## src/rtl/mux4_arb_pkg.sv

```systemverilog
// Shared types and helpers for the 4-input round-robin mux arbiter.
// Latency: n/a (package only).
// Backpressure: n/a (package only).
package mux4_arb_pkg;

    localparam int NUM_REQ = 4;

    typedef enum logic [1:0] {
        IDLE  = 2'd0,
        GRANT = 2'd1,
        GAP   = 2'd2
    } arb_state_t;

    // Mux input Ik is selected by code 3-k (I3=00 ... I0=11).
    function automatic logic [1:0] owner_to_sel(input logic [1:0] owner);
        return 2'd3 - owner;
    endfunction

endpackage

```

## src/rtl/rr_pick4.sv

```systemverilog
// Round-robin picker: first set req bit searching upward from last+1 with wrap.
// Latency: purely combinational.
// Backpressure: none; found=0 when no request bit is set.
module rr_pick4
    import mux4_arb_pkg::*;
(
    input  logic [NUM_REQ-1:0] req,
    input  logic [1:0]         last,
    output logic               found,
    output logic [1:0]         index
);

    // Scan last+1, last+2, last+3, last (the previous owner gets lowest priority).
    always_comb begin
        logic [1:0] cand;
        found = 1'b0;
        index = 2'd0;
        cand  = 2'd0;
        for (int i = 1; i <= NUM_REQ; i++) begin
            cand = last + 2'(i);
            if (!found && req[cand]) begin
                found = 1'b1;
                index = cand;
            end
        end
    end

endmodule

```

## src/rtl/mux4_rr_arbiter.sv

```systemverilog
// Round-robin owner arbiter for an external 4:1 mux, with hold limit and a one-cycle gap between owners.
// Latency: grant one cycle after a request is first sampled; select code registered with the grant.
// Backpressure: an owner is forced off after MAX_HOLD cycles only if another requester waits.
module mux4_rr_arbiter
    import mux4_arb_pkg::*;
#(
    parameter int MAX_HOLD = 8
) (
    input  logic               CLK,
    input  logic               RST,
    input  logic [NUM_REQ-1:0] REQ,
    output logic [NUM_REQ-1:0] GNT,
    output logic               S1,
    output logic               S0,
    output logic               VALID
);

    localparam logic [7:0] MAX_HOLD_C = 8'(MAX_HOLD);

    arb_state_t         state, state_nxt;
    logic [NUM_REQ-1:0] gnt, gnt_nxt;
    logic [1:0]         sel, sel_nxt;
    logic [1:0]         last, last_nxt;
    logic [7:0]         hcnt, hcnt_nxt;
    logic               pick_found;
    logic [1:0]         pick_index;
    logic [NUM_REQ-1:0] others_req;

    rr_pick4 u_pick (
        .req   (REQ),
        .last  (last),
        .found (pick_found),
        .index (pick_index)
    );

    // Requests from everyone except the current owner (held in last during GRANT).
    assign others_req = REQ & ~(4'b0001 << last);

    // Next-state and next-output decision; all outputs are registered from these.
    always_comb begin
        state_nxt = state;
        gnt_nxt   = gnt;
        sel_nxt   = sel;
        last_nxt  = last;
        hcnt_nxt  = hcnt;
        unique case (state)
            IDLE, GAP: begin
                gnt_nxt   = '0;
                hcnt_nxt  = 8'd0;
                state_nxt = IDLE;
                if (pick_found) begin
                    state_nxt = GRANT;
                    gnt_nxt   = 4'b0001 << pick_index;
                    sel_nxt   = owner_to_sel(pick_index);
                    last_nxt  = pick_index;
                    hcnt_nxt  = 8'd1;
                end
            end
            GRANT: begin
                if (!REQ[last]) begin
                    state_nxt = GAP;
                    gnt_nxt   = '0;
                    hcnt_nxt  = 8'd0;
                end else if (hcnt < MAX_HOLD_C) begin
                    hcnt_nxt  = hcnt + 8'd1;
                end else if (|others_req) begin
                    state_nxt = GAP;
                    gnt_nxt   = '0;
                    hcnt_nxt  = 8'd0;
                end else begin
                    // Nobody else waiting: keep the owner and start a fresh hold window.
                    hcnt_nxt  = 8'd1;
                end
            end
            default: begin
                state_nxt = IDLE;
                gnt_nxt   = '0;
                hcnt_nxt  = 8'd0;
            end
        endcase
    end

    // State register; reset wins over any request sampled on the same edge.
    always_ff @(posedge CLK) begin
        if (RST) begin
            state <= IDLE;
            gnt   <= '0;
            sel   <= 2'b00;
            last  <= 2'd3;
            hcnt  <= 8'd0;
        end else begin
            state <= state_nxt;
            gnt   <= gnt_nxt;
            sel   <= sel_nxt;
            last  <= last_nxt;
            hcnt  <= hcnt_nxt;
        end
    end

    assign GNT   = gnt;
    assign S1    = sel[1];
    assign S0    = sel[0];
    assign VALID = |gnt;

endmodule

```

## config.mk

```make
export PLATFORM = ihp-sg13g2
export DESIGN_NAME = mux4_rr_arbiter
export DESIGN_NICKNAME = d
export VERILOG_FILES = /design/src/rtl/mux4_arb_pkg.sv /design/src/rtl/rr_pick4.sv /design/src/rtl/mux4_rr_arbiter.sv
export SDC_FILE = /design/constraint.sdc
export NUM_CORES = 1
export LEC_CHECK = 0
export ABC_CLOCK_PERIOD_IN_PS = 1440
export BUFFER_PORTS_ARGS = -buffer_cell sg13g2_buf_2
export CAP_MARGIN = 5
export CORE_MARGIN = 30
export CORE_UTILIZATION = 35
export CTS_BUF_LIST = sg13g2_buf_8
export DETAILED_ROUTE_END_ITERATION = 10
export HOLD_SLACK_MARGIN = 0.12
export PLACE_DENSITY_LB_ADDON = 0.08
export SYNTH_ARGS = -nofsm -noshare
export SYNTH_HDL_FRONTEND = slang
export SYNTH_HIERARCHICAL = 1
export SYNTH_SLANG_ARGS = --single-unit
```

## constraint.sdc

```tcl
create_clock -name CLK -period 1.44 [get_ports CLK]
set_input_delay 0.288 -clock CLK [delete_from_list [all_inputs] [get_ports CLK]]
set_output_delay 0.288 -clock CLK [all_outputs]
set_load 0.05 [all_outputs]
```

## ihp-sg13g2_excerpts/config.mk

```make
# Excerpt of ihp-sg13g2/config.mk
# A value set with ?= is a default, which the design's own settings replace.
export DONT_USE_CELLS += \
sg13g2_lgcp_1 \
sg13g2_sighold \
sg13g2_slgcp_1 \
sg13g2_dfrbp_2
export IO_PLACER_V ?= Metal2
export IO_PLACER_H ?= Metal3
export MIN_ROUTING_LAYER    ?= Metal2
export MAX_ROUTING_LAYER    ?= Metal5
```

## ihp-sg13g2_excerpts/tech.lef

```lef
# Excerpt of ihp-sg13g2/lef/sg13g2_tech.lef
LAYER Metal1
  TYPE ROUTING ;
  DIRECTION HORIZONTAL ;
  PITCH 0.42 ;
  WIDTH 0.16 ;
END Metal1
LAYER Metal2
  TYPE ROUTING ;
  DIRECTION VERTICAL ;
  PITCH 0.48 ;
  WIDTH 0.20 ;
END Metal2
LAYER Metal3
  TYPE ROUTING ;
  DIRECTION HORIZONTAL ;
  PITCH 0.42 ;
  WIDTH 0.20 ;
END Metal3
LAYER Metal4
  TYPE ROUTING ;
  DIRECTION VERTICAL ;
  PITCH 0.48 ;
  WIDTH 0.20 ;
END Metal4
LAYER Metal5
  TYPE ROUTING ;
  DIRECTION HORIZONTAL ;
  PITCH 0.42 ;
  WIDTH 0.20 ;
END Metal5
# Excerpt of ihp-sg13g2/lef/sg13g2_stdcell.lef
SITE CoreSite
  CLASS CORE ;
  SIZE 0.48 BY 3.78 ;
END CoreSite
```

## ihp-sg13g2_excerpts/setRC.tcl

```tcl
# Excerpt of ihp-sg13g2/setRC.tcl
# Resistance in kohm and capacitance in pF, per um of wire. Final timing uses extracted values instead.
set_layer_rc -layer Metal2 -resistance 2.53519E-03 -capacitance 1.69121E-04
set_layer_rc -layer Metal3 -resistance 1.54329E-03 -capacitance 1.82832E-04
set_layer_rc -layer Metal4 -resistance 6.31424E-04 -capacitance 1.66454E-04
set_layer_rc -layer Metal5 -resistance 6.84051E-04 -capacitance 8.57431E-05
set_wire_rc -signal -resistance 2.07259E-03 -capacitance 1.73072E-04
set_wire_rc -clock -resistance 2.48603E-03 -capacitance 1.44812E-04
```

## ihp-sg13g2_excerpts/cells.lib

```liberty
/* Parts of the Liberty data used for synthesis and timing (excerpt, values as in the source).
   Cells: for some kinds of gate, the type with the most instances after synthesis (run 1). It also
   covers part of the worst setup path after synthesis (run 1). Delay tables are given for some arcs
   of that path, cut to the rows and columns near its slews and loads. Of an arc's conditions, only
   those that set its delay on the path are kept. Other cells, attributes and tables are omitted. */
/* ihp-sg13g2/lib/sg13g2_stdcell_typ_1p20V_25C.lib */
library (sg13g2_stdcell_typ_1p20V_25C) {
  delay_model : table_lookup;
  capacitive_load_unit (1,pf);
  leakage_power_unit : "1pW";
  time_unit : "1ns";
  voltage_unit : "1V";
  nom_temperature : 25;
  nom_voltage : 1.2;
  operating_conditions (sg13g2_stdcell_typ_1p20V_25C) {
    process : 1;
    temperature : 25;
    voltage : 1.2;
  }
  lu_table_template (TIMING_DELAY_7x7ds1) {
    variable_1 : input_net_transition;
    variable_2 : total_output_net_capacitance;
  }
  cell (sg13g2_a21oi_1) {
    area : 9.072;
    cell_leakage_power : 114.477;
    pin (Y) {
      direction : "output";
      function : "!((A1*A2)+B1)";
    }
    pin (A1) {
      direction : "input";
      capacitance : 0.00301392;
    }
    pin (A2) {
      direction : "input";
      capacitance : 0.00304949;
    }
    pin (B1) {
      direction : "input";
      capacitance : 0.00287829;
    }
  }
  cell (sg13g2_a22oi_1) {
    area : 10.8486;
    pin (Y) {
      direction : "output";
      function : "!((A1*A2)+(B1*B2))";
      timing () {
        related_pin : "B1";
        timing_sense : negative_unate;
        timing_type : combinational;
        when : "(A1 * !A2)";
        cell_rise (TIMING_DELAY_7x7ds1) {
          index_1 ("0.0186, 0.0966, 0.174");
          index_2 ("0.001, 0.0234");
          values ( \
            "0.0570122, 0.189285", \
            "0.0875936, 0.225227", \
            "0.108453, 0.259634" \
          );
        }
      }
    }
    pin (A1) {
      direction : "input";
      capacitance : 0.00310361;
    }
    pin (A2) {
      direction : "input";
      capacitance : 0.00309569;
    }
    pin (B1) {
      direction : "input";
      capacitance : 0.00303787;
    }
    pin (B2) {
      direction : "input";
      capacitance : 0.00301539;
    }
  }
  cell (sg13g2_dfrbpq_1) {
    area : 48.9888;
    cell_leakage_power : 510.516;
    pin (Q) {
      direction : "output";
      function : "IQ";
      timing () {
        related_pin : "CLK";
        timing_sense : non_unate;
        timing_type : rising_edge;
        cell_rise (TIMING_DELAY_7x7ds1) {
          index_1 ("0.0186, 0.0966");
          index_2 ("0.039, 0.0648");
          values ( \
            "0.264872, 0.336742", \
            "0.303134, 0.374646" \
          );
        }
      }
    }
    pin (CLK) {
      direction : "input";
      capacitance : 0.00276968;
    }
    pin (D) {
      direction : "input";
      capacitance : 0.00141962;
    }
    pin (RESET_B) {
      direction : "input";
      capacitance : 0.00508666;
    }
    ff (IQ,IQN) {
      clear : "RESET_B'";
      clocked_on : "CLK";
      next_state : "D";
    }
  }
  cell (sg13g2_inv_1) {
    area : 5.4432;
    cell_leakage_power : 63.0032;
    pin (Y) {
      direction : "output";
      function : "!(A)";
    }
    pin (A) {
      direction : "input";
      capacitance : 0.00286745;
    }
  }
  cell (sg13g2_mux2_1) {
    area : 18.144;
    pin (X) {
      direction : "output";
      function : "(!S*A0)+(S*A1)";
      timing () {
        related_pin : "S";
        timing_sense : negative_unate;
        timing_type : combinational;
        when : "(A0 * !A1)";
        cell_fall (TIMING_DELAY_7x7ds1) {
          index_1 ("0.174, 0.3294");
          index_2 ("0.001, 0.0234");
          values ( \
            "0.193266, 0.259153", \
            "0.223782, 0.289763" \
          );
        }
      }
    }
    pin (A0) {
      direction : "input";
      capacitance : 0.00278055;
    }
    pin (A1) {
      direction : "input";
      capacitance : 0.00288461;
    }
    pin (S) {
      direction : "input";
      capacitance : 0.00505031;
    }
  }
  cell (sg13g2_nand2_1) {
    area : 7.2576;
    cell_leakage_power : 81.2456;
    pin (Y) {
      direction : "output";
      function : "!(A*B)";
    }
    pin (A) {
      direction : "input";
      capacitance : 0.00288593;
    }
    pin (B) {
      direction : "input";
      capacitance : 0.00297812;
    }
  }
  cell (sg13g2_nor3_1) {
    area : 9.072;
    pin (Y) {
      direction : "output";
      function : "!(A+B+C)";
      timing () {
        related_pin : "A";
        timing_sense : negative_unate;
        timing_type : combinational;
        cell_rise (TIMING_DELAY_7x7ds1) {
          index_1 ("0.0186, 0.0966, 0.174");
          index_2 ("0.001, 0.0234");
          values ( \
            "0.0767666, 0.275602", \
            "0.10234, 0.302984", \
            "0.117871, 0.324683" \
          );
        }
      }
    }
    pin (A) {
      direction : "input";
      capacitance : 0.00301098;
    }
    pin (B) {
      direction : "input";
      capacitance : 0.00302226;
    }
    pin (C) {
      direction : "input";
      capacitance : 0.00289876;
    }
  }
  cell (sg13g2_o21ai_1) {
    area : 9.072;
    cell_leakage_power : 126.64;
    pin (Y) {
      direction : "output";
      function : "!((A1+A2)*B1)";
      timing () {
        related_pin : "B1";
        timing_sense : negative_unate;
        timing_type : combinational;
        when : "(!A1 * A2)";
        cell_fall (TIMING_DELAY_7x7ds1) {
          index_1 ("0.0186, 0.0966");
          index_2 ("0.001, 0.0234");
          values ( \
            "0.0305325, 0.125421", \
            "0.0513187, 0.164905" \
          );
        }
      }
    }
    pin (A1) {
      direction : "input";
      capacitance : 0.00337155;
    }
    pin (A2) {
      direction : "input";
      capacitance : 0.0033406;
    }
    pin (B1) {
      direction : "input";
      capacitance : 0.00320963;
    }
  }
}
```

* Cells and area after synthesis (run 1), for the excerpt's cell types *
cells by type
  cell                           count  area (µm²)
  dfrbpq_1                       14     685.8
  o21ai_1                        12     108.9
  nand2_1                        10     72.6
  inv_1                          6      32.7
  a21oi_1                        5      45.4
  nor3_1                         4      36.3
  mux2_1                         2      36.3
  a22oi_1                        1      10.8
  types not in the excerpt (16)  30     372.0
  all cells                      84     1400.7

* Cell delays on the worst setup path before layout (run 1) *
OpenSTA, ideal clock, no wires.

start of the path
  path kind = register to register
  clock arrival at the launching flip-flop = 0.0000 ns

arc by arc
  cell      pins      transitions   input slew (ns)  load capacitance (pF)  arc delay (ns)
  dfrbpq_1  CLK to Q  rise to rise  0.0000           0.0414                 0.2624
  mux2_1    S to X    rise to fall  0.1752           0.0029                 0.1991
  a22oi_1   B1 to Y   fall to rise  0.0345           0.0033                 0.0769
  o21ai_1   B1 to Y   rise to fall  0.0701           0.0112                 0.0933
  nor3_1    A to Y    fall to rise  0.0829           0.0062                 0.1447
  nand2_1   B to Y    rise to fall  0.1338           0.0031                 0.0773
  o21ai_1   B1 to Y   fall to rise  0.0666           0.0014                 0.0425

at the end point
  arrival time = 0.8962 ns
  required time = 1.3118 ns
  slack = 0.4156 ns

==> results of run 1 <==
worst register-to-register path, stage delays in order, from the launching register on:
cell and delay, ps:
dfrbpq_1 200, buf_1 190, nor2b_1 70, a221oi_1 280
nor2_1 120, o21ai_1 110
final cells by class:
| type | instances | share of cell area (%) |
|---|---|---|
| inverters | 6 | 1.925 |
| multi-input cells | 63 | 39.79 |
| flip-flops and latches | 14 | 40.43 |
| repair buffers | 15 | 7.701 |
| tie cells | 14 | 5.989 |
| clock buffers | 3 | 4.171 |
cells by family after synthesis:
| logic type | count (synthesis) |
|---|---|
| AOI/OAI and AO/OA | 20 |
| xor gates and xnor gates | 2 |
| buffers and inverters | 6 |
| DFF | 14 |
| muxes | 3 |
| other | 1 |
| and+or+nand+nor | 38 |
power breakdown:
group | switching [uW] | internal (uW)
registers | 16.6 | 573
logic | 119 | 74.5
clock network | 89.4 | 154
total | 225 | 801
layout by cell type, fill, tap and decap left out, types with 3 or more instances in the layout:
cell,synthesis,final
nor3_1,4,4
buf_1,0,3
inv_1,6,6
tiehi,1,14
nor2_1,3,3
nand2b_1,5,5
nor2b_1,4,4
dfrbpq_1,14,14
a21oi_1,5,5
buf_8,0,3
o21ai_1,12,12
nand2_1,10,10
buf_2,0,12
worst paths after layout:
path / cells after the start / end / startpoint / slack, ps
worst min-delay path: 2 / sel[0] / sel[0] / 290
worst max register to register: 5 / last[1] / last[1] / 350
worst max-delay path: 5 / last[1] / last[1] / 350
worst min register to register: 2 / sel[0] / sel[0] / 290
metrics by stage:
| step | hold WS [ps] | cells | instance area (um^2) | util [%] |
|---|---|---|---|---|
| 2_1_floorplan | 282.6 | 97 | 1495 | - |
| 3_3_place_gp | 296.0 | 112 | 1626 | 42.75 |
| 3_5_place_dp | 290.4 | 112 | 1626 | 42.75 |
| 4_1_cts | 299.2 | 115 | 1696 | 44.61 |
| 5_1_grt | 309.6 | 115 | 1696 | 44.61 |
| 6_report | 294.3 | 115 | 1696 | 44.61 |
routing by layer:
layer	vias to the layer above	share of wire, %
Metal1	360	-
Metal2	259	57
Metal5	-	0
Metal4	0	0.33
Metal3	4	42
sequential cells by signal (all words and copies together) (netlist names):
| register | count |
|---|---|
| GNT | 4 |
| hcnt | 4 |
| last | 2 |
| sel | 2 |
| state | 2 |
==> impl_metrics.toml, run 1 <==
[sta]
fin_tns_setup_ps = 0
fin_ws_ps = 345.5
tightest_slew_ps = 285.9
fin_crit_ps = 1095
timing.fmax_ghz = 0.9136
rsz0062_at_grt = "no"
finalSetupViolations = 0
slew_headroom_pct = 88.60
clock_skew_ps = 0.7704
drv_fanout = 0
min_period_over_period_pct = 76.01
maxSlewViolCount = 0
final_hold_viol_count = 0

[synth]
synth_top_area_share_pct = 48.97
ys_warn_count = 4
synth_comb_area_leader = "simple AND/OR/NAND/NOR gates"
synth_top_cell_by_area = "dfrbpq_1"
synthTopCellsByCount = "dfrbpq_1, o21ai_1, nand2_1"
ys_seq_area_share_pct = 48.97
synth_most_common_cell = "dfrbpq_1"
synth.area.mux_share_pct = 5.311
synth.distinct_cells = 24
synth_ff_type = "dfrbpq_1"
synth-simple-area-share_pct = 27.07
synth_compound_area_share_pct = 13.73
synth-xor-area-share_pct = 2.073
synth.avg_cell_area_um2 = 16.68
yosys-top-cells-area = "dfrbpq_1, o21ai_1, nand2_1"
syn_area_mm2 = 0.001401
ys_ff_latch = 14
syn_inst = 84

[cts]
cts_tree = "done"
cts_setup_buffers = 0
clock_latency_ps = 130
cts_buffer_depth = 2
cts_root_buf = "buf_8"
cts_buffers = 3
cts.sinks = 14
htreeDepth = 1
cts_resized = 0
clk_pin_slew_ps = 30
cts_hold_buf = 0

[power]
total_power_uw = 1027
power.density_mw_per_mm2 = 605.2
p_leak_uw = 0.1359
peakVddDrop_uv = 3094

[route]
drcViolationCount = 0
wl_metal3_mm = 1.025
metal2_length_mm = 1.389
ant_nets = 0
wl_metal4_um = 8
drt-pass1-iter-count = 3
routed_wl_mm = 2.424
via_count = 623
initialDrtViolationCount = 36
avgRoutedWirePerCell_um = 21.08
via_per_inst = 5.417

[grt]
grt_pass1_wl_mm = 3.888
use_metal2_pct = 5.811
antenna_found_initial = 0
gr-usage-metal3_pct = 3.414
grt_usage_pct = 2.237
grt_pass1_vias = 630
grt_max_degree = 9
grt_overflow = 0
busiest_layer = "Metal2"
grt_use_metal4_pct = 0

[finish]
n_antenna_cell = 0
regArea_um2 = 685.8
post_route_cells_drive_above_1_share_pct = 16.52
fillers = 248
area_growth_pct = 21.11
fin_nets = 123
multi_input_comb_area_um2 = 675.0

[hold_path]
hp-class = "flip-flop to flip-flop"

[critical_path]
cpMaxStageDelayCell = "a221oi_1"
cp_top_family = "compound AO/OA/AOI/OAI gates"
cp_num_buf_inv = 1
required_ps = 1440
arrival_ps = 1090
worstSetupPathType = "flip-flop to flip-flop"
critPathMaxStageDelay_ps = 280
worstSetupEndpointType = "flip-flop"
crit_path_start_kind = "flip-flop"
cp_max_fo = 8
cp_cell_sequence = "buf_1 -> nor2b_1 -> a221oi_1 -> nor2_1 -> o21ai_1"

[die]
rows = 16
die-area_mm2 = 0.01519
initial_core_util_pct = 36.83
coreArea_mm2 = 0.003803
die_w_um = 123.3
die_h_um = 123.3
tap_cells = 0
boundaryPins = 13

[place]
gp_congestion = 0.4670
dp.final_hpwl_mm = 1.967
dp_worst_setup_slack_ps = 229.8
io_buffers = 12

[job]
drv_cap = 0

[status]
status = "finished clean"
Power figures use the tool's default switching activity.
==> run 2: changes to the inputs <==
--- a/config.mk
+++ b/config.mk
@@ -5,7 +5,8 @@
 export SDC_FILE = /design/constraint.sdc
 export NUM_CORES = 1
 export LEC_CHECK = 0
-export ABC_CLOCK_PERIOD_IN_PS = 1440
+export ABC_AREA = 1
+export ABC_CLOCK_PERIOD_IN_PS = 1100
 export BUFFER_PORTS_ARGS = -buffer_cell sg13g2_buf_2
 export CAP_MARGIN = 5
 export CORE_MARGIN = 30
==> constraint.sdc (replaced) <==
create_clock -name CLK -period 1.1 [get_ports CLK]
set_input_delay 0.22 -clock CLK [delete_from_list [all_inputs] [get_ports CLK]]
set_output_delay 0.22 -clock CLK [all_outputs]
set_load 0.05 [all_outputs]
==> run 2 against run 1 <==
Non-clock buffer count up 26; the flow now finishes with violations (negative setup slack); worst hold slack worse by 20 ps; die area up 12%; largest cell class is now multi-input gates; cell area up 35%; clock power up 33%.
==> impl_metrics.toml, run 2 <==
[route]
drt-pass1-iter-count = 4
wl_metal3_mm = 1.503
via_per_inst = 5.016
metal2_length_mm = 1.813
initialDrtViolationCount = 38
wl_metal4_um = 21
drcViolationCount = 0
via_count = 938
ant_nets = 0
routed_wl_mm = 3.338
avgRoutedWirePerCell_um = 17.85

[finish]
final_cell_mix = "buf_1, nand2_2, nand3_1"
design_area_mm2 = 0.002288
area_growth_pct = 32.18
n_antenna_cell = 0
mostFrequentLayoutCell = "buf_1"
finalNonFillerCells = 187
fillers = 318
final_core_util_pct = 47.98
fin_nets = 194
post_route_cells_drive_above_1_share_pct = 31.02

[critical_path]
arrival_ps = 1180
cp_num_buf_inv = 2
required_ps = 1110
worstSetupEndpointType = "flip-flop"
cp_max_fo = 8
worstSetupPathType = "flip-flop to flip-flop"
critPathMaxStageDelay_ps = 200
cp_common_cell = "nand2_1"
cpMaxStageDelayCell = "dfrbpq_2"
cp_cell_sequence = "buf_8 -> buf_1 -> xor2_1 -> nand2_2 -> nand2_1 -> nand2_1 -> nand3_1 -> a21oi_1 -> nor2b_1"
crit_path_start_kind = "flip-flop"
cp_top_family = "simple AND/OR/NAND/NOR gates"

[synth]
synth_ff_type = "dfrbpq_1"
synth_top_cell_by_area = "dfrbpq_1"
syn_area_mm2 = 0.001731
ys_seq_area_share_pct = 39.62
synth_comb_area_leader = "simple AND/OR/NAND/NOR gates"
syn_inst = 130
synth_most_common_cell = "nand2_1"
synth_top_area_share_pct = 39.62
yosys-top-cells-area = "dfrbpq_1, nand2_1, nand3_1"
synth.avg_cell_area_um2 = 13.31
synthTopCellsByCount = "nand2_1, nand3_1, inv_1"
ys_warn_count = 4
synth-xor-area-share_pct = 2.516
synth-simple-area-share_pct = 38.36
synth_compound_area_share_pct = 9.434
ys_ff_latch = 14
synth.area.mux_share_pct = 0
synth.distinct_cells = 24

[sta]
finalSetupViolations = 10
min_period_over_period_pct = 106.1
maxSlewViolCount = 0
clock_skew_ps = 0.8218
drv_fanout = 0
fin_crit_ps = 1167
fin_ws_ps = -66.80
timing.fmax_ghz = 0.8570
tightest_slew_ps = 154.2
slew_headroom_pct = 93.85
final_hold_viol_count = 0
rsz0062_at_grt = "yes"

[cts]
cts_root_buf = "buf_8"
clk_pin_slew_ps = 30
cts_hold_buf = 0
cts.sinks = 14
clock_latency_ps = 130
cts_tree = "done"
cts_buffer_depth = 2
htreeDepth = 1
cts_buffers = 3

[power]
pwr-share-seq_pct = 34.5
peakVddDrop_uv = 8582
p_leak_uw = 0.1627
p_clk_share_pct = 11.3
p_sw_share_pct = 39.01
power.switching_uw = 1115
internal_power_uw = 1743
power.density_mw_per_mm2 = 1249
power_frac_comb_pct = 54.3

[place]
io_buffers = 12
dp.final_hpwl_mm = 2.784
dp.cells = 177
placed_cell_area_mm2 = 0.002092
gp_congestion = 0.4766

[die]
rows = 18
initial_core_util_pct = 36.30
coreArea_mm2 = 0.004768
die_h_um = 130.3
tap_cells = 0
die_w_um = 130.3
die-area_mm2 = 0.01698
boundaryPins = 13

[status]
status = "finished with violations"
violations = "negative setup slack"

[grt]
grt_pass1_wl_mm = 5.652
grt_pass1_vias = 957
antenna_found_initial = 0
grt_max_degree = 9
grt_overflow = 0
grt_usage_pct = 2.796

[hold_path]
hp-class = "input pin to flip-flop"

[job]
drv_cap = 0
[run 2: cell count changes after synthesis, moves of 4 or more]
cell / delta
nand2b_1: -4
nand2_2: +10
inv_1: +9
nor2_2: +6
nand2_1: +12
nand3_1: +14
a21oi_1: +7
nor2_1: +8
o21ai_1: -9
[run 2: stage by stage]
| step | TNS, ps | worst slack (ps) | hold WS [ps] | power [uW] |
|---|---|---|---|---|
| after global routing | -1582 | -174.9 | 283.1 | 3062 |
| after floorplan | 0 | 0.2283 | 270.1 | 1980 |
| after CTS | -328.4 | -61.73 | 271.7 | 2793 |
| final | -408.1 | -66.80 | 274.7 | 2859 |
| after global placement | -219.6 | -48.85 | 279.8 | 2366 |
| after detailed placement | -444.0 | -76.58 | 287.1 | 2397 |
[run 2: layout make-up]
type | count | area [um^2] | share of cell area [%]
Clock inverter | 1 | 5.443 | 0.2379
Tie cell | 14 | 101.6 | 4.441
Sequential cell | 14 | 689.5 | 30.13
Inverter | 19 | 123.4 | 5.393
Multi-Input combinational cell | 95 | 918.1 | 40.13
Timing Repair Buffer | 41 | 379.2 | 16.57
Clock buffer | 3 | 70.76 | 3.093
[run 2: path summary, 6_finish.rpt]
path | from | to | slack (ps) | cells after the start
max | last[0] | sel[1] | -70 | 9
min | RST | GNT[0] | 270 | 2
max reg2reg | last[0] | sel[1] | -70 | 9
min reg2reg | hcnt[2] | hcnt[3] | 290 | 2
[run 2: logic make-up (layout without fill, tap and decap cells)]
| kind of cell | after synthesis | after routing |
|---|---|---|
| and+or+nand+nor | 75 | 75 |
| buffers and inverters | 20 | 64 |
| AOI/OAI and AO/OA | 17 | 17 |
| DFF | 14 | 14 |
| xor gates and xnor gates | 3 | 3 |
| other | 1 | 14 |
[run 2: metal layers]
layer	share of wire [%]	GRT usage (%)	vias up
Metal2	54	6.795	402
Metal3	45	4.626	6
Metal1	-	-	530
Metal5	0	0	-
Metal4	0.63	0	0
[run 2: what timing repair did]
item | CTS | global route
pin swaps | 16 | 14
setup endpoints to repair | 12 | 14
setup buffers | 2 | 4
resized for setup | 11 | 9
[run 2: power groups by stage]
| stage | logic [uW] | registers, uW | clock network [uW] |
|---|---|---|---|
| CTS | 1470 | 991 | 333 |
| detailed placement | 1400 | 993 | 0 |
| finish | 1550 | 986 | 322 |
| floorplan | 843 | 1140 | 0 |
| global route | 1710 | 1000 | 352 |
| global placement | 1380 | 986 | 0 |
[run 2: worst reg2reg max path, stage by stage, from the launching register on]
cell	delay, ps
dfrbpq_2	200
buf_8	90
buf_1	70
xor2_1	120
nand2_2	60
nand2_1	50
nand2_1	40
nand3_1	160
a21oi_1	140
nor2b_1	120
==> run 3: changes to the inputs <==
--- a/config.mk
+++ b/config.mk
@@ -14,6 +14,7 @@
 export CTS_BUF_LIST = sg13g2_buf_8
 export DETAILED_ROUTE_END_ITERATION = 10
 export HOLD_SLACK_MARGIN = 0.12
+export MAX_ROUTING_LAYER = Metal4
 export PLACE_DENSITY_LB_ADDON = 0.08
 export SYNTH_ARGS = -nofsm -noshare
 export SYNTH_HDL_FRONTEND = slang
==> run 3 against run 2 <==
The run still ends with negative setup slack unresolved; fmax hardly changed; non-clock buffer count unchanged; setup slack barely moved; total power is essentially flat; worst hold slack gained 2.5 ps; critical path depth is the same; first-iteration DRC count decreased by 7.9%; die area did not move; combinational power is essentially flat; cell count unchanged; register-to-register slack about the same; cell area unchanged; largest cell class unchanged; largest power group unchanged.
==> impl_metrics.toml, run 3 (same netlist as run 2, synthesis figures left out) <==
[route]
ant_nets = 0
avgRoutedWirePerCell_um = 17.82
via_per_inst = 4.947
drcViolationCount = 0
via_count = 925
routed_wl_mm = 3.332
drt-pass1-iter-count = 4
initialDrtViolationCount = 35

[hold_path]
hp-class = "input pin to flip-flop"
min-delay-start = "RST"
min_path_cells = 2
hold_end = "GNT[0]"

[die]
coreArea_mm2 = 0.004768
die_h_um = 130.3
boundaryPins = 13
die_w_um = 130.3
rows = 18
initial_core_util_pct = 36.30
die-area_mm2 = 0.01698
tap_cells = 0

[cts]
cts_buffers = 3
clock_latency_ps = 130
cts_tree = "done"
cts_hold_buf = 0
cts.sinks = 14
cts_root_buf = "buf_8"
htreeDepth = 1
cts_buffer_depth = 2
clk_pin_slew_ps = 30

[power]
total_power_uw = 2857
p_leak_uw = 0.1627
peakVddDrop_uv = 8589
power.density_mw_per_mm2 = 1249

[finish]
post_route_cells_drive_above_1_share_pct = 31.02
area_growth_pct = 32.18
mostFrequentLayoutCell = "buf_1"
final_core_util_pct = 47.98
n_antenna_cell = 0
final_cell_mix = "buf_1, nand2_2, nand3_1"
fin_nets = 194
design_area_mm2 = 0.002288

[sta]
drv_fanout = 0
timing.fmax_ghz = 0.8573
min_period_over_period_pct = 106.0
maxSlewViolCount = 0
finalSetupViolations = 10
tightest_slew_ps = 155.7
fin_ws_ps = -66.48
slew_headroom_pct = 93.79
fin_tns_setup_ps = -408.8
final_hold_viol_count = 0
fin_crit_ps = 1166
clock_skew_ps = 0.9997
rsz0062_at_grt = "yes"

[critical_path]
arrival_ps = 1180
cpMaxStageDelayCell = "dfrbpq_2"
critPathMaxStageDelay_ps = 200
cp_cell_sequence = "buf_8 -> buf_1 -> xor2_1 -> nand2_2 -> nand2_1 -> nand2_1 -> nand3_1 -> a21oi_1 -> nor2b_1"
crit_path_start_kind = "flip-flop"
cp_max_fo = 8
required_ps = 1110
worstSetupEndpointType = "flip-flop"
setup.worst_path.start = "last[0]"
cp_num_buf_inv = 2
worstSetupPathType = "flip-flop to flip-flop"
worst_r2r_path_depth = 9
r2r-start = "last[0]"
timing.reg2reg.setup_slack_ps = -70
cp_common_cell = "nand2_1"
cp_top_family = "simple AND/OR/NAND/NOR gates"
reg2reg_to = "sel[1]"

[grt]
grt_usage_pct = 3.880
grt_pass1_vias = 964
grt_overflow = 0
antenna_found_initial = 0
grt_max_degree = 9
grt_pass1_wl_mm = 5.680

[place]
gp_congestion = 0.5879
dp.final_hpwl_mm = 2.784
io_buffers = 12
placed_cell_area_mm2 = 0.002092
dp_worst_setup_slack_ps = -76.58

[status]
violations = "negative setup slack"
status = "finished with violations"

[job]
drv_cap = 0
## run 3: layout make-up
cell class              instances  area (um^2)
clock inverters                 1        5.443
fillers                       318         2480
inverters                      19        123.4
clock buffers                   3        70.76
repair buffers                 41        379.2
tie cells                      14        101.6
multi-input cells              95        918.1
flip-flops and latches         14        689.5
## run 3: metrics by stage
stage,cells,hold WS [ps]
floorplan,143,270.1
global placement,177,279.8
detailed placement,177,287.1
CTS,183,271.7
global route,187,283.1
finish,187,277.2
## run 3: power breakdown
part / total [uW] / internal (uW) / switching, uW
combinational: 1550 / 635 / 914
sequential: 986 / 904 / 82.1
clock: 322 / 204 / 118
## run 3: worst max-delay path by stage
stage	slack (ps)	depth (start not counted)	endpoint
after floorplan	0.2	12	last[0]
after global placement	-50	12	last[0]
after detailed placement	-80	12	last[0]
after CTS	-60	13	last[0]
after global routing	-170	13	last[0]
final	-70	9	sel[1]
## run 3: per-layer routing
layer	part of all wire (%)	wire length [um]	global-route usage [%]	vias up
Metal2	54	1813	6.795	394
Metal5	0	0	-	-
Metal4	0.54	18	0	0
Metal3	45	1501	4.626	2
Metal1	-	-	-	529
## run 3: what timing repair did
action	4_1_cts	5_1_grt
endpoints found under the setup margin	12	14
pin swaps	16	14
resized for setup	11	9
setup buffers	2	4
hold endpoints to repair	0	0
